### config.mk
export PLATFORM = asap7
export DESIGN_NAME = wb_gpio_slave_flat
export DESIGN_NICKNAME = d
export VERILOG_FILES = /design/src/rtl/wb_gpio_if.sv /design/src/rtl/wb_gpio_slave.sv /design/src/flat_wrapper.sv
export SDC_FILE = /design/constraint.sdc
export NUM_CORES = 1
export LEC_CHECK = 0
export BUFFER_PORTS_ARGS = -buffer_cell BUFx2_ASAP7_75t_R
export CAP_MARGIN = 20
export CORE_MARGIN = 1
export CORE_UTILIZATION = 54
export CORNER = BC
export CTS_CLUSTER_SIZE = 30
export DETAILED_ROUTE_END_ITERATION = 10
export PLACE_DENSITY = 0.9
export SETUP_SLACK_MARGIN = 2.0
export SLEW_MARGIN = 20
export SYNTH_ARGS = -nofsm -noshare
export SYNTH_HDL_FRONTEND = slang
export SYNTH_SLANG_ARGS = --single-unit
### constraint.sdc
# times in ps, capacitances in fF
create_clock -name wb_clk_i -period 259 [get_ports wb_clk_i]
set_input_delay 12.95 -clock wb_clk_i [delete_from_list [all_inputs] [get_ports wb_clk_i]]
set_output_delay 12.95 -clock wb_clk_i [all_outputs]
set_load 0.5 [all_outputs]
### src/rtl/wb_gpio_if.sv
// Wishbone B3 classic bus bundle between the SoC initiator and the GPIO responder.
// The master modport faces the initiator and the slave modport faces wb_gpio_slave.
interface wb_gpio_if #(
    parameter int ADDR_WIDTH = 5
);
    logic [ADDR_WIDTH-1:0] adr;
    logic [31:0]           wdata;
    logic [3:0]            sel;
    logic                  we;
    logic                  cyc;
    logic                  stb;
    logic [31:0]           rdata;
    logic                  ack;

    modport master (
        output adr, wdata, sel, we, cyc, stb,
        input  rdata, ack
    );

    modport slave (
        input  adr, wdata, sel, we, cyc, stb,
        output rdata, ack
    );
endinterface

### src/rtl/wb_gpio_slave.sv
// Wishbone B3 classic GPIO bank: OUT/DIR/SET/CLR registers and a 2-flop input synchronizer.
// Define WB_GPIO_IRQ_EN to add edge-triggered interrupt registers (MASK/STATUS/EDGE) and irq_o.
module wb_gpio_slave #(
    parameter int GPIO_WIDTH = 8,
    parameter int ADDR_WIDTH = 5
) (
    input  logic                  wb_clk_i,
    input  logic                  wb_rst_n_i,
    wb_gpio_if.slave              wb,
    input  logic [GPIO_WIDTH-1:0] gpio_i,
    output logic [GPIO_WIDTH-1:0] gpio_o,
    output logic [GPIO_WIDTH-1:0] gpio_dir_o,
    output logic                  irq_o
);

    typedef enum logic [2:0] {
        REG_IN     = 3'd0,
        REG_OUT    = 3'd1,
        REG_DIR    = 3'd2,
        REG_SET    = 3'd3,
        REG_CLR    = 3'd4,
        REG_MASK   = 3'd5,
        REG_STATUS = 3'd6,
        REG_EDGE   = 3'd7
    } reg_e;

    logic                  req;
    logic [31:0]           rd_word;
    logic [GPIO_WIDTH-1:0] sync1_q, sync2_q;
    logic [GPIO_WIDTH-1:0] out_q, dir_q;
    logic                  wr_q;
    reg_e                  wreg_q;
    logic [GPIO_WIDTH-1:0] wd_q, wm_q;
    logic                  unused_bits;

`ifdef WB_GPIO_IRQ_EN
    logic [GPIO_WIDTH-1:0] prev_q, mask_q, status_q, edge_q, edge_hit;
    logic                  irq_q;
`endif

    // Only the GPIO_WIDTH low bits, their byte lanes and the word address are consumed.
    assign unused_bits = ^{wb.adr[1:0], wb.wdata, wb.sel};

    function automatic logic [GPIO_WIDTH-1:0] lane_gate(input logic [31:0] d, input logic [3:0] s);
        for (int i = 0; i < GPIO_WIDTH; i++) lane_gate[i] = d[i] & s[i / 8];
    endfunction

    function automatic logic [31:0] widen(input logic [GPIO_WIDTH-1:0] v);
        widen = '0;
        widen[GPIO_WIDTH-1:0] = v;
    endfunction

    // Anything at or above byte offset 0x20 is unmapped.
    function automatic logic in_map(input logic [ADDR_WIDTH-1:0] a);
        in_map = ((a >> 5) == '0);
    endfunction

    // A new request is taken only when no ack is outstanding, giving ack,idle,ack on a held strobe.
    assign req = wb.cyc & wb.stb & ~wb.ack;

    // NOTE: every variable driven in always_comb gets a default first so no latch is inferred.
    always_comb begin
        rd_word = '0;
        if (in_map(wb.adr)) begin
            case (reg_e'(wb.adr[4:2]))
                REG_IN:     rd_word = widen(sync2_q);
                REG_OUT:    rd_word = widen(out_q);
                REG_DIR:    rd_word = widen(dir_q);
`ifdef WB_GPIO_IRQ_EN
                REG_MASK:   rd_word = widen(mask_q);
                REG_STATUS: rd_word = widen(status_q);
                REG_EDGE:   rd_word = widen(edge_q);
`endif
                default:    rd_word = '0;
            endcase
        end
    end

    // NOTE: asynchronous active-low reset; all state, including write-capture flops, returns to 0.
    always_ff @(posedge wb_clk_i or negedge wb_rst_n_i) begin
        if (!wb_rst_n_i) begin
            wb.ack   <= 1'b0;
            wb.rdata <= '0;
            sync1_q  <= '0;
            sync2_q  <= '0;
            out_q    <= '0;
            dir_q    <= '0;
            wr_q     <= 1'b0;
            wreg_q   <= REG_IN;
            wd_q     <= '0;
            wm_q     <= '0;
        end else begin
            // NOTE: non-blocking assignments so every flop samples pre-edge values of the others.
            sync1_q  <= gpio_i;
            sync2_q  <= sync1_q;
            wb.ack   <= req;
            wb.rdata <= (req && !wb.we) ? rd_word : '0;

            // Write is captured at request time so it still commits if cyc drops during the ack cycle.
            wr_q <= req & wb.we & in_map(wb.adr);
            if (req) begin
                wreg_q <= reg_e'(wb.adr[4:2]);
                wd_q   <= lane_gate(wb.wdata, wb.sel);
                wm_q   <= lane_gate(32'hFFFF_FFFF, wb.sel);
            end

            if (wr_q) begin
                case (wreg_q)
                    REG_OUT: out_q <= (out_q & ~wm_q) | wd_q;
                    REG_DIR: dir_q <= (dir_q & ~wm_q) | wd_q;
                    REG_SET: out_q <= out_q | wd_q;
                    REG_CLR: out_q <= out_q & ~wd_q;
                    default: ;
                endcase
            end
        end
    end

    assign gpio_o     = out_q;
    assign gpio_dir_o = dir_q;

`ifdef WB_GPIO_IRQ_EN
    assign edge_hit = (edge_q & sync2_q & ~prev_q) | (~edge_q & ~sync2_q & prev_q);

    always_ff @(posedge wb_clk_i or negedge wb_rst_n_i) begin
        if (!wb_rst_n_i) begin
            prev_q   <= '0;
            mask_q   <= '0;
            status_q <= '0;
            edge_q   <= '0;
            irq_q    <= 1'b0;
        end else begin
            prev_q <= sync2_q;
            if (wr_q && wreg_q == REG_MASK) mask_q <= (mask_q & ~wm_q) | wd_q;
            if (wr_q && wreg_q == REG_EDGE) edge_q <= (edge_q & ~wm_q) | wd_q;
            // OR-ing the edge in after the clear lets a coincident edge win over W1C.
            status_q <= (status_q & ~((wr_q && wreg_q == REG_STATUS) ? wd_q : '0)) | edge_hit;
            irq_q    <= |(status_q & mask_q);
        end
    end

    assign irq_o = irq_q;
`else
    assign irq_o = 1'b0;
`endif

endmodule

### src/flat_wrapper.sv
// flat-port wrapper written by rule: the top's interface ports become plain ports
module wb_gpio_slave_flat 
#(
    parameter int GPIO_WIDTH = 8,
    parameter int ADDR_WIDTH = 5
)
  (wb_clk_i, wb_rst_n_i, gpio_i, gpio_o, gpio_dir_o, irq_o, wb_adr, wb_wdata, wb_sel, wb_we, wb_cyc, wb_stb, wb_rdata, wb_ack);
  wb_gpio_if #(.ADDR_WIDTH(ADDR_WIDTH)) wb_i ();
  input  logic wb_clk_i;
  input  logic wb_rst_n_i;
  input  logic [GPIO_WIDTH-1:0] gpio_i;
  output logic [GPIO_WIDTH-1:0] gpio_o;
  output logic [GPIO_WIDTH-1:0] gpio_dir_o;
  output logic irq_o;
  input wire logic [$bits(wb_i.adr)-1:0] wb_adr;
  input wire logic [$bits(wb_i.wdata)-1:0] wb_wdata;
  input wire logic [$bits(wb_i.sel)-1:0] wb_sel;
  input wire logic [$bits(wb_i.we)-1:0] wb_we;
  input wire logic [$bits(wb_i.cyc)-1:0] wb_cyc;
  input wire logic [$bits(wb_i.stb)-1:0] wb_stb;
  output wire logic [$bits(wb_i.rdata)-1:0] wb_rdata;
  output wire logic [$bits(wb_i.ack)-1:0] wb_ack;
  assign wb_i.adr = wb_adr;
  assign wb_i.wdata = wb_wdata;
  assign wb_i.sel = wb_sel;
  assign wb_i.we = wb_we;
  assign wb_i.cyc = wb_cyc;
  assign wb_i.stb = wb_stb;
  assign wb_rdata = wb_i.rdata;
  assign wb_ack = wb_i.ack;
  wb_gpio_slave #(.GPIO_WIDTH(GPIO_WIDTH), .ADDR_WIDTH(ADDR_WIDTH)) u_core (.wb_clk_i(wb_clk_i), .wb_rst_n_i(wb_rst_n_i), .wb(wb_i), .gpio_i(gpio_i), .gpio_o(gpio_o), .gpio_dir_o(gpio_dir_o), .irq_o(irq_o));
endmodule
### asap7_excerpts/config.mk
# Excerpt of asap7/config.mk
# A value set with ?= is a default, which the design's own settings replace.
export DONT_USE_CELLS          = *x1p*_ASAP7* *xp*_ASAP7*
export DONT_USE_CELLS          += SDF* ICG*
export IO_PLACER_H             ?= M4
export IO_PLACER_V             ?= M5
export PLACE_DENSITY ?= 0.60
export MIN_ROUTING_LAYER       ?= M2
export MIN_CLK_ROUTING_LAYER   ?= M4
export MAX_ROUTING_LAYER       ?= M7
### asap7_excerpts/tech.lef
# Excerpt of asap7/lef/asap7_tech_1x_201209.lef
LAYER M1
  TYPE ROUTING ;
  DIRECTION VERTICAL ;
  PITCH 0.036 ;
  WIDTH 0.018 ;
END M1
LAYER M2
  TYPE ROUTING ;
  DIRECTION HORIZONTAL ;
  WIDTH 0.018 ;
  PITCH 0.045 0.036 ;
END M2
LAYER M3
  TYPE ROUTING ;
  DIRECTION VERTICAL ;
  PITCH 0.036 ;
  WIDTH 0.018 ;
END M3
LAYER M4
  TYPE ROUTING ;
  DIRECTION HORIZONTAL ;
  PITCH 0.048 ;
  WIDTH 0.024 ;
END M4
LAYER M5
  TYPE ROUTING ;
  DIRECTION VERTICAL ;
  PITCH 0.048 ;
  WIDTH 0.024 ;
END M5
LAYER M6
  TYPE ROUTING ;
  DIRECTION HORIZONTAL ;
  PITCH 0.064 ;
  WIDTH 0.032 ;
END M6
LAYER M7
  TYPE ROUTING ;
  DIRECTION VERTICAL ;
  PITCH 0.064 ;
  WIDTH 0.032 ;
  TYPE ROUTING ;
  DIRECTION VERTICAL ;
END M7
# Excerpt of asap7/lef/asap7sc7p5t_28_R_1x_220121a.lef
SITE asap7sc7p5t
  CLASS CORE ;
  SIZE 0.054 BY 0.270 ;
END asap7sc7p5t
### asap7_excerpts/setRC.tcl
# Excerpt of asap7/setRC.tcl
# Resistance in kohm and capacitance in fF, per um of wire. Final timing uses extracted values instead.
set_layer_rc -layer M2 -resistance 4.62311E-02 -capacitance 1.84542E-01
set_layer_rc -layer M3 -resistance 3.63251E-02 -capacitance 1.53955E-01
set_layer_rc -layer M4 -resistance 2.03083E-02 -capacitance 1.89434E-01
set_layer_rc -layer M5 -resistance 1.93005E-02 -capacitance 1.71593E-01
set_layer_rc -layer M6 -resistance 1.18619E-02 -capacitance 1.76146E-01
set_layer_rc -layer M7 -resistance 1.25311E-02 -capacitance 1.47030E-01
set_wire_rc -signal -resistance 3.23151E-02 -capacitance 1.73323E-01
set_wire_rc -clock -resistance 5.13971E-02 -capacitance 1.44549E-01
### asap7_excerpts/cells.lib
/* Parts of the Liberty data used for synthesis and timing (excerpt, values as in the source).
   Cells: for some kinds of gate, the type with the most instances after synthesis of the first run.
   Some cells of the worst setup path after layout of the first run are included. Some of that
   path's arcs have their delay table, in full. Of an arc's conditions, only those that set its
   delay on the path are kept. All files have the units and conditions of the first. Everything else
   is left out. */
/* asap7/lib/NLDM/asap7sc7p5t_AO_RVT_FF_nldm_211120.lib.gz */
library (asap7sc7p5t_AO_RVT_FF_nldm_211120) {
  delay_model : table_lookup;
  capacitive_load_unit (1,ff);
  leakage_power_unit : "1pW";
  time_unit : "1ps";
  voltage_unit : "1V";
  nom_temperature : 0;
  nom_voltage : 0.77;
  operating_conditions (PVT_0P77V_0C) {
    process : 1;
    temperature : 0;
    voltage : 0.77;
  }
  cell (AO21x1_ASAP7_75t_R) {
    area : 0.08748;
    leakage_power () {
      value : 82.0151;
    }
    pin (Y) {
      direction : output;
      function : "(A1 * A2) + (B)";
      max_capacitance : 46.08;
    }
    pin (A1) {
      direction : input;
      capacitance : 0.620008;
    }
    pin (A2) {
      direction : input;
      capacitance : 0.634173;
    }
    pin (B) {
      direction : input;
      capacitance : 0.634463;
    }
  }
}
/* asap7/lib/NLDM/asap7sc7p5t_INVBUF_RVT_FF_nldm_220122.lib.gz */
library (asap7sc7p5t_INVBUF_RVT_FF_nldm_211120) {
  lu_table_template (delay_template_7x7_x1) {
    variable_1 : input_net_transition;
    variable_2 : total_output_net_capacitance;
  }
  cell (BUFx2_ASAP7_75t_R) {
    area : 0.0729;
    leakage_power () {
      value : 86.9786;
    }
    pin (Y) {
      direction : output;
      function : "A";
      max_capacitance : 92.16;
    }
    pin (A) {
      direction : input;
      capacitance : 0.577042;
    }
  }
  cell (INVx1_ASAP7_75t_R) {
    area : 0.04374;
    leakage_power () {
      value : 32.6162;
    }
    pin (Y) {
      direction : output;
      function : "!A";
      max_capacitance : 46.08;
      timing () {
        related_pin : "A";
        timing_sense : negative_unate;
        timing_type : combinational;
        cell_rise (delay_template_7x7_x1) {
          index_1 ("5, 10, 20, 40, 80, 160, 320");
          index_2 ("0.72, 1.44, 2.88, 5.76, 11.52, 23.04, 46.08");
          values ( \
            "5.14806, 7.10554, 10.9386, 18.4988, 33.611, 63.8098, 124.057", \
            "6.61307, 8.77241, 12.5882, 20.1878, 35.2695, 65.3812, 125.717", \
            "8.68634, 11.5546, 16.0743, 23.6779, 38.7117, 68.7532, 129.057", \
            "11.5826, 15.3862, 21.4407, 30.6086, 45.8807, 76.0423, 136.01", \
            "15.5679, 20.7902, 28.861, 41.2033, 59.6935, 89.9615, 149.886", \
            "21.3729, 28.3053, 39.0587, 55.8996, 80.5968, 117.616, 178.899", \
            "30.1036, 39.2435, 53.6985, 75.924, 109.691, 159.007, 233.942" \
          );
        }
      }
    }
    pin (A) {
      direction : input;
      capacitance : 0.683716;
    }
  }
}
/* asap7/lib/NLDM/asap7sc7p5t_OA_RVT_FF_nldm_211120.lib.gz */
library (asap7sc7p5t_OA_RVT_FF_nldm_211120) {
  lu_table_template (delay_template_7x7_x1) {
    variable_1 : input_net_transition;
    variable_2 : total_output_net_capacitance;
  }
  cell (OAI22x1_ASAP7_75t_R) {
    area : 0.1458;
    pin (Y) {
      direction : output;
      function : "(!A1 * !A2) + (!B1 * !B2)";
      max_capacitance : 46.08;
      timing () {
        related_pin : "B1";
        timing_sense : negative_unate;
        timing_type : combinational;
        when : "(A1 * A2 * !B2)";
        cell_rise (delay_template_7x7_x1) {
          index_1 ("5, 10, 20, 40, 80, 160, 320");
          index_2 ("0.72, 1.44, 2.88, 5.76, 11.52, 23.04, 46.08");
          values ( \
            "9.0792, 10.9483, 14.6566, 22.0105, 36.6441, 65.8861, 124.342", \
            "10.254, 12.1332, 15.8606, 23.193, 37.9026, 67.1224, 125.562", \
            "12.2839, 14.3653, 18.1812, 25.6283, 40.3101, 69.5932, 128.066", \
            "15.2941, 17.7938, 22.257, 30.334, 44.9173, 74.4118, 132.763", \
            "19.7736, 22.8673, 28.218, 37.8692, 54.45, 84.0904, 142.478", \
            "26.6238, 30.4431, 37.1808, 49.0682, 68.8373, 102.357, 162.346", \
            "37.1931, 42.0847, 50.809, 65.5356, 90.0604, 130.354, 199.011" \
          );
        }
      }
    }
    pin (A1) {
      direction : input;
      capacitance : 1.19764;
    }
    pin (A2) {
      direction : input;
      capacitance : 1.33519;
    }
    pin (B1) {
      direction : input;
      capacitance : 1.10439;
    }
    pin (B2) {
      direction : input;
      capacitance : 1.24926;
    }
  }
}
/* asap7/lib/NLDM/asap7sc7p5t_SIMPLE_RVT_FF_nldm_211120.lib.gz */
library (asap7sc7p5t_SIMPLE_RVT_FF_nldm_250407) {
  cell (AND2x2_ASAP7_75t_R) {
    area : 0.08748;
    cell_leakage_power : 91.3895;
    leakage_power () {
      value : 91.3895;
    }
    pin (Y) {
      direction : output;
      function : "(A * B)";
      max_capacitance : 92.16;
    }
    pin (A) {
      direction : input;
      capacitance : 0.565527;
    }
    pin (B) {
      direction : input;
      capacitance : 0.577011;
    }
  }
}
/* asap7/lib/NLDM/asap7sc7p5t_SEQ_RVT_FF_nldm_220123.lib */
library (asap7sc7p5t_SEQ_RVT_FF_nldm_220123) {
  lu_table_template (delay_template_7x7) {
    variable_1 : input_net_transition;
    variable_2 : total_output_net_capacitance;
  }
  cell (DFFASRHQNx1_ASAP7_75t_R) {
    area : 0.37908;
    leakage_power () {
      value : 190.671;
    }
    pin (QN) {
      direction : output;
      function : "IQN";
      max_capacitance : 46.08;
      timing () {
        related_pin : "CLK";
        timing_sense : non_unate;
        timing_type : rising_edge;
        cell_fall (delay_template_7x7) {
          index_1 ("5, 10, 20, 40, 80, 160, 320");
          index_2 ("0.72, 1.44, 2.88, 5.76, 11.52, 23.04, 46.08");
          values ( \
            "36.5224, 40.4407, 46.7566, 56.3899, 71.9257, 99.6584, 153.253", \
            "38.0546, 41.9779, 48.2945, 57.9249, 73.4601, 101.169, 154.744", \
            "40.8568, 44.7739, 51.0991, 60.73, 76.2625, 103.966, 157.508", \
            "45.0069, 48.9207, 55.2367, 64.8754, 80.4174, 108.155, 161.747", \
            "50.5199, 54.4289, 60.7485, 70.3828, 85.9414, 113.695, 167.257", \
            "57.7569, 61.6462, 67.9493, 77.5765, 93.1119, 120.851, 174.49", \
            "66.8251, 70.6945, 76.9778, 86.5942, 102.135, 129.85, 183.41" \
          );
        }
      }
    }
    pin (CLK) {
      direction : input;
      capacitance : 0.503152;
    }
    pin (D) {
      direction : input;
      capacitance : 0.623429;
    }
    pin (RESETN) {
      direction : input;
      capacitance : 0.802909;
    }
    pin (SETN) {
      direction : input;
      capacitance : 1.16446;
    }
    ff (IQN,IQNN) {
      clear : "!SETN";
      clocked_on : "CLK";
      next_state : "!D";
      preset : "!RESETN";
    }
  }
}
# Yosys cells after proc, flatten, opt, wreduce, memory -nomap -nowiden
# Index checks and enable logic that the tools add are counted.
# word_totals
register_bits	78
latchBits	0
ram_bits	0
romBits	0
mem_count	0
# op_classes
addsub	0
n_mul	0
n_div	0
n_lt_le_gt_ge	0
eq_ne	6
shifts	0
muxes	3
n_bitwise	20
n_reduce_logical	6
# op_table
op	n
8-bit one-hot mux with 3 select lines	2
8-bit AND	3
8-bit bitwise OR	3
8-bit NOT	2
1-bit AND	11
3-bit by 2-bit equality test with 1-bit output, second input constant	3
8-bit 2-to-1 mux	1
3-bit by 1-bit equality test with 1-bit output, second input constant	2
2-bit AND reduction	2
3-bit equality test, second input constant	1
3-bit logical NOT	1
3-bit nonzero test	1
1-bit logical AND	1
1-bit logical NOT	1
1-bit NOT	1

# Depth between registers and ports, before layout
# Gate-level depths: netlist of the first run.
# depth
ltp_word	4
mapped_depth	5
depth_no_buf	4

# Least setup slack after synthesis of the first run
# Ideal clock, no wire load.
# synth_timing
path_type	register to register
from	register u_core.wreg_q[2]
to	register u_core.out_q[0] (netlist: u_core.gpio_o[0])
setup_ps	5.7
arrival_time_ps	137.0
required_ps	253.3
setup_slack_ps	116.2
path_stages_with_launch	6
n_path_buf	1
synth_period_minus_slack_ps	142.8
path_cell_list	DFFASRHQNx1 > INVx3 > OR3x1 > BUFx6f > AND2x4 > AO221x2
# synth_via
elab_chain_len	3
elab_cells_between_ends	6
cone_classes	eq/ne: 3; mux: 1; reduce/logical: 2
# synth_lines
item	line	rtl
start, declared	wb_gpio_slave.sv:32	reg_e wreg_q;
start signal, assigned	wb_gpio_slave.sv:102	wreg_q <= reg_e'(wb.adr[4:2]);
3-bit by 1-bit equality test with 1-bit output (tied with other cells)	wb_gpio_slave.sv:108	case (wreg_q)
3-bit nonzero test (no source line)	-	
2-bit AND reduction (no source line)	-	
end signal, assigned	wb_gpio_slave.sv:109	REG_OUT: out_q <= (out_q & ~wm_q) | wd_q;
end signal, assigned	wb_gpio_slave.sv:111	REG_SET: out_q <= out_q | wd_q;
end signal, assigned	wb_gpio_slave.sv:112	REG_CLR: out_q <= out_q & ~wd_q;
end, declared	wb_gpio_slave.sv:30	logic [GPIO_WIDTH-1:0] out_q, dir_q;
# Several ways; a longest one is shown, not always the timed one.
# A chain may end at the register's enable or synchronous reset.

# Worst setup path in the final report of the first run
# layout_timing
from	register u_core.wreg_q[0]
to	register u_core.dir_q[6] (netlist: u_core.gpio_dir_o[6])
# layout_via
elab_chain_len	2
# layout_lines
item	line	rtl
3-bit by 2-bit equality test with 1-bit output	wb_gpio_slave.sv:108	
2-bit AND reduction (no source line)	-	
end signal, assigned	wb_gpio_slave.sv:110	REG_DIR: dir_q <= (dir_q & ~wm_q) | wd_q;
end, declared	wb_gpio_slave.sv:30	
# Every way passes these cells.

# The excerpt's cells in the synthesized netlist of the first run
# synth_cells_by_type
lib_cell	n	total_area_um2
DFFASRHQNx1	54	20.470
INVx1	44	1.925
BUFx2	29	2.114
AND2x2	18	1.575
AO21x1	15	1.312
OAI22x1	11	1.604
other types (18)	64	6.721
all cells	235	35.721

# Worst setup path after layout of the first run, arc by arc
# With extracted wires. A load is pins plus wire; the timer also models wire resistance, so a delay can differ from the table's value at that load.
# layout_launch
path_type	register to register
launch_clk_at_ps	42.7
# layout_path_arcs
lib_cell	pins	edges	wire_delay_in_ps	input_transition_ps	fanout	load_cap_fF	arc_delay_ps
DFFASRHQNx1	CLK -> QN	rise -> fall	0.0	35.1	3	2.38	51.9
INVx1	A -> Y	fall -> rise	0.2	24.8	4	2.97	17.5
OR4x1	B -> Y	rise -> rise	0.2	23.2	9	14.15	49.0
NOR2x2	B -> Y	rise -> fall	1.4	91.4	8	9.91	34.9
OAI22x1	B1 -> Y	fall -> rise	1.6	48.3	1	0.97	17.1
# layout_capture
arrival_time_ps	216.6
required_ps	287.3
setup_slack_ps	70.7

==> results of run 1 <==
[layer usage]
layer	global-route usage, %	routed length [microns]	vias to the layer above
M1	-	-	969
M2	15.1	189	1287
M3	16.6	310	179
M4	2.92	66	49
M5	3.47	46	0
M6	0	0	0
M7	0	0	-
[critical path: stages, from the launching register on]
cell,delay [ps]
DFFASRHQNx1,52
INVx1,18
OR4x1,49
NOR2x2,35
OAI22x1,17
[sequential cells by signal, summed over array words and instances (netlist names)]
| register | cells |
|---|---|
| u_core.gpio_dir_o | 8 |
| u_core.gpio_o | 8 |
| u_core.sync1_q | 8 |
| u_core.sync2_q | 8 |
| u_core.wb.ack | 1 |
| u_core.wb.rdata | 8 |
| u_core.wd_q | 8 |
| u_core.wm_q | 1 |
| u_core.wr_q | 1 |
| u_core.wreg_q | 3 |
[cell families after synthesis]
kind of cell	Yosys count	synth area share, %
AO/OA/AOI/OAI	44	14.8
AND/OR/NAND/NOR	56	14.6
flip-flops	54	57.3
buffers and inverters	79	13.1
other	2	0.245
[synthesized netlist by cell type (all sizes together)]
| cell type | n | area (sq um) |
|---|---|---|
| INV | 47 | 2.11 |
| NOR2 | 10 | 0.933 |
| NAND2 | 6 | 0.525 |
| AO221 | 8 | 1.28 |
| OA21 | 5 | 0.510 |
| AO21 | 15 | 1.31 |
| NAND3 | 1 | 0.160 |
| OA211 | 5 | 0.583 |
| TIELO | 1 | 0.0437 |
| DFFASRHQN | 54 | 20.5 |
| AND2 | 19 | 1.72 |
| AND3 | 15 | 1.31 |
| NOR3 | 1 | 0.160 |
| BUF | 32 | 2.55 |
| OAI22 | 11 | 1.60 |
| TIEHI | 1 | 0.0437 |
| OR4 | 2 | 0.219 |
| OR3 | 2 | 0.175 |
[per-stage QoR]
step                      hold WS [ps]  total power [mW]  cells  setup WS, ps
after floorplan                  -3.95             0.395    312           116
after global routing              2.16             0.594    457          65.3
after global placement            14.0             0.425    387          82.9
after detailed placement          14.1             0.427    387          79.4
after CTS                       0.0644             0.574    451          72.9
final                             3.74             0.576    457          70.7
[power by group]
group | switching, mW | internal, mW
Combinational | 0.0662 | 0.0754
Clock | 0.0994 | 0.0365
Sequential | 0.0277 | 0.271
[area by class of cell]
cell class / instances / share of cell area, %
sequential: 54 / 43.6
multi-input combinational: 100 / 22.4
timing repair buffer: 111 / 17.2
tie: 79 / 7.36
inverter: 47 / 4.51
tap: 58 / 3.60
clock buffer: 6 / 0.932
clock inverter: 2 / 0.342
[worst paths after layout]
path                                              start                          endpoint  cells after the start  slack [ps]
max in group asynchronous                    wb_rst_n_i       u_core.sync1_q[6]$_DFF_PN0_                      2         214
min in group asynchronous                    wb_rst_n_i      u_core.gpio_o[0]$_DFFE_PN0P_                      2           7
max                        u_core.wreg_q[0]$_DFFE_PN0P_  u_core.gpio_dir_o[6]$_DFFE_PN0P_                      4          71
max reg2reg                u_core.wreg_q[0]$_DFFE_PN0P_  u_core.gpio_dir_o[6]$_DFFE_PN0P_                      4          71
min reg2reg                 u_core.sync1_q[1]$_DFF_PN0_       u_core.sync2_q[1]$_DFF_PN0_                      1          29
min                                           wb_adr[4]      u_core.wreg_q[2]$_DFFE_PN0P_                      4           4
==> results.toml, run 1 <==
[placed_design]
place_area_sq_um = 41.8
place.gp.congestion = 0.534
dp_hpwl_microns = 459
portBuffers = 49

[floorplanning]
core_sq_um = 63.4
die_area_sq_um = 103
dieHeight_microns = 10.1
num_rows = 29
io_pins = 104
start_util_pct = 56.3
die_x_microns = 10.1

[grt]
grt_pass1_vias = 2329
grt_pass1_wl_microns = 1020
grt_max_degree = 55
grt-ovfl-total = 0
grt_usage_pct = 7.79

[route]
drt_pre_antenna_iters = 4
ant_nets = 0
vias = 2484
drc = 0
routed_wirelength_microns = 612
vias_per_cell = 5.44
wl_per_cell_microns = 1.34
drt_iter0_markers = 43

[sta]
timing.slew.headroom_pct = 46.9
fin_skew_ps = 4.45
setup_viol = 0
timing.fmax_ghz = 5.31
period_minus_slack_ps = 188
worst_pin_slew_ps = 170
rsz0062_at_grt = "false"
min_period_over_period_pct = 72.7
finalHoldViolations = 0
setup_tns_ps = 0
maxSlewViolCount = 0

[logic_synthesis]
ys_types = 24
yosysSeqAreaShare_pct = 57.3
syn_avg_cell_area_sq_um = 0.152
syn_inst = 235
ys_warn_count = 1
netlist_area_sq_um = 35.7
ys_seq_elements = 54

[setup_path]
crit_required_ps = 287
crit_fanout = 9
start_kind = "flip-flop"
endpoint_kind = "flip-flop"
cp_data_arrival_time_ps = 217
worst-setup-path-type = "flip-flop to flip-flop"

[cts]
path_clk_slew_ps = 35
cts_root_buf = "BUFx2"
clock_path_buffers = 2
cts_resized = 0
clkLatencyLatePin_ps = 43
clock_sinks = 54
htree_levels = 2
cts_tree = "built"
ctsHoldBuffers = 56
cts-buffers-inserted = 5
cts_setup_buffers = 0

[finish]
multi_input_area_sq_um = 10.5
utilization_pct = 74.0
layout_commonest_cell = "BUFx2"
final_cell_mix = "117 x BUFx2, 54 x DFFASRHQNx1, 54 x TIEHIx1"
diodes = 0
nFillCells = 336
register_area_sq_um = 20.5
fin_nets = 452
final_cell_area_sq_um = 46.9
area_growth_pct = 31.3
drive_gt1_share_pct = 40.4

[run_status]
status = "complete, no violations"

[pwr]
peakVddDrop_v = 0.00277
p_leak_nw = 20.7
powerDensity_mw_per_mm2 = 12300

[job]
cap_violations = 0

[worst_hold_path]
hp-class = "primary input to flip-flop"
Note: power is estimated with default switching activity, not from simulation.
==> inputs of run 2 (changes only) <==
Settings changed: ABC_AREA set to 1, CORE_UTILIZATION 54 to 46, PLACE_DENSITY 0.9 to 0.82.
Clock period 259 ps to 150 ps, I/O delays scaled along.
==> run 2 against run 1 <==
Die area rose by 15%. Cell area increased by 7.7%. The flow now finishes with violations (setup timing). Sequential cell count is the same. Global-route usage up 0.40 points. Critical path depth rose by 3. Clock-buffer cell count fell by 1.
==> results.toml, run 2 <==
[run_status]
status = "complete, but fails checks"
violations = "setup timing"

[setup_path]
crit_chain = "BUFx6f -> AND2x2 -> AOI21x1 -> NAND2x1 -> BUFx6f -> AOI21x1 -> OAI21x1"
crit_fanout = 8
start_kind = "flip-flop"
endpoint_kind = "flip-flop"
worst-setup-path-type = "flip-flop to flip-flop"
cp_data_arrival_time_ps = 189
max_stage_delay_ps = 55
cpMaxStageDelayCell = "DFFASRHQNx1"
crit_required_ps = 180

[logic_synthesis]
syn_avg_cell_area_sq_um = 0.154
synth_area_leaders = "DFFASRHQNx1 57%, INVx1 6.6%, AOI21x1 5.5%, BUFx2 5.5%, OR4x1 3.4%"
synth_common_cells = "54 x DFFASRHQNx1, 54 x INVx1, 27 x BUFx2, 17 x AOI21x1, 12 x OR4x1"
syn_inst = 234
synth_flop_cell = "DFFASRHQNx1"
yosysSeqAreaShare_pct = 56.8
yosys.area.top_type_share_pct = 56.8
ys_seq_elements = 54
ys_types = 22
yosys.area.top_type = "DFFASRHQNx1"
netlist_area_sq_um = 36.0
ys_warn_count = 1
async_reset_ff_share_pct = 100

[finish]
diodes = 0
final_cell_mix = "130 x BUFx2, 54 x INVx1, 54 x DFFASRHQNx1, 54 x TIEHIx1, 25 x TIELOx1"
fin_nets = 484
final_cell_area_sq_um = 50.5
nFillCells = 387
area_growth_pct = 40.3
layout_commonest_cell = "BUFx2"
drive_gt1_share_pct = 38.1

[sta]
finalHoldViolations = 0
setup_viol = 16
worst_pin_slew_ps = 46.5
timing.slew.headroom_pct = 85.5
period_minus_slack_ps = 159
min_period_over_period_pct = 106
maxSlewViolCount = 0
worst_slack_ps = -8.76
timing.fmax_ghz = 6.30
fin_skew_ps = 4.17
rsz0062_at_grt = "true"

[floorplanning]
num_rows = 32
dieHeight_microns = 10.8
start_util_pct = 47.4
io_pins = 104
die_x_microns = 10.8
die_area_sq_um = 118
core_sq_um = 76.0

[route]
drt_iter0_markers = 27
drc = 0
ant_nets = 0
routed_wirelength_microns = 747
wl_m2_microns = 235
wl_m3_microns = 396
vias = 2656
routed-wl-m4_microns = 76
drt_pre_antenna_iters = 4
vias_per_cell = 5.37
wl_per_cell_microns = 1.51

[placed_design]
portBuffers = 49
pre_cts_ws_ps = -1.76
place_area_sq_um = 43.8
place.gp.congestion = 0.541
dp_hpwl_microns = 518

[cts]
clkLatencyLatePin_ps = 44
htree_levels = 2
cts_root_buf = "BUFx2"
clock_sinks = 54
path_clk_slew_ps = 39
clock_path_buffers = 2
cts_tree = "built"
cts-buffers-inserted = 5

[pwr]
powerDensity_mw_per_mm2 = 22200
peakVddDrop_v = 0.00606
p_leak_nw = 21.3

[grt]
grt_max_degree = 25
grt_pass1_wl_microns = 1250
grt-ovfl-total = 0
grt_pass1_vias = 2743
grt_usage_pct = 8.19

[worst_hold_path]
hp-class = "primary input to flip-flop"

[job]
cap_violations = 0
==> run 2: critical path: cells and delay by family (launching register included) <==
family                 cells  cell delay (ps)
AOI/OAI and AO/OA          3               27
buffers and inverters      2               36
DFF                        1               55
and+or+nand+nor            2               26
==> run 2: through the flow <==
step | utilization (%) | power (mW) | hold WS [ps] | std cells | setup TNS (ps)
after global placement | 57.6 | 0.818 | 8.62 | 406 | 0
after CTS | 66.3 | 1.12 | 0.713 | 494 | -46.6
after global routing | 66.4 | 1.16 | 0.536 | 495 | -135
after detailed placement | 57.6 | 0.823 | 8.61 | 406 | -7.32
final | 66.4 | 1.12 | 1.60 | 495 | -73.4
after floorplan | - | 0.726 | -9.40 | 311 | -42.3
==> run 2: per-layer routing <==
layer | vias to the layer above | part of all wire, % | GRT usage [%]
M6 | 0 | 0 | 0
M2 | 1404 | 31 | 16.1
M1 | 1028 | - | -
M7 | - | 0 | 0
M4 | 50 | 10 | 2.88
M5 | 2 | 5.1 | 3.09
M3 | 172 | 53 | 17.8
==> run 2: kinds of logic (layout without fill, tap and decap cells) <==
kind of cell	after synthesis	after routing	synth area share, %
other cells	2	79	0.243
flops	54	54	56.8
buf+inv	87	207	13.8
simple gates	37	37	10.4
compound gates	54	54	18.8
==> run 2: worst paths after layout <==
check                      slack (ps)                    startpoint                          endpoint  depth (start not counted)
setup / recovery                   -9  u_core.wreg_q[0]$_DFFE_PN0P_      u_core.gpio_o[4]$_DFFE_PN0P_                          7
max in group asynchronous         120                    wb_rst_n_i        u_core.wd_q[6]$_DFFE_PN0P_                          5
min in group asynchronous           3                    wb_rst_n_i  u_core.gpio_dir_o[0]$_DFFE_PN0P_                          5
hold reg to reg                    28   u_core.sync1_q[7]$_DFF_PN0_       u_core.sync2_q[7]$_DFF_PN0_                          1
hold / removal                      2                     wb_adr[4]      u_core.wreg_q[2]$_DFFE_PN0P_                          5
setup reg to reg                   -9  u_core.wreg_q[0]$_DFFE_PN0P_      u_core.gpio_o[4]$_DFFE_PN0P_                          7
==> run 2: area by class of cell <==
cell class / count / area (sq um) / share of cell area, %
well taps: 64 / 1.87 / 3.69
multi-input cells: 91 / 10.6 / 21.0
flip-flops and latches: 54 / 20.5 / 40.5
tie cells: 79 / 3.46 / 6.84
clock buffers: 5 / 0.365 / 0.721
clock inverters: 3 / 0.306 / 0.606
inverters: 56 / 2.48 / 4.90
repair buffers: 143 / 11.0 / 21.7
==> run 2: what timing repair did <==
item,4_1_cts,5_1_grt
pin swaps,9,3
endpoints found under the hold margin,84,0
setup buffers,4,1
endpoints found under the setup margin,16,16
gates resized for setup,1,0
hold buffers,76,0
==> run 2: where the power goes <==
group,internal [mW],leakage (nW),switching [mW]
Combinational,0.160,14.9,0.165
Sequential,0.480,5.92,0.0629
Clock,0.0658,0.462,0.189
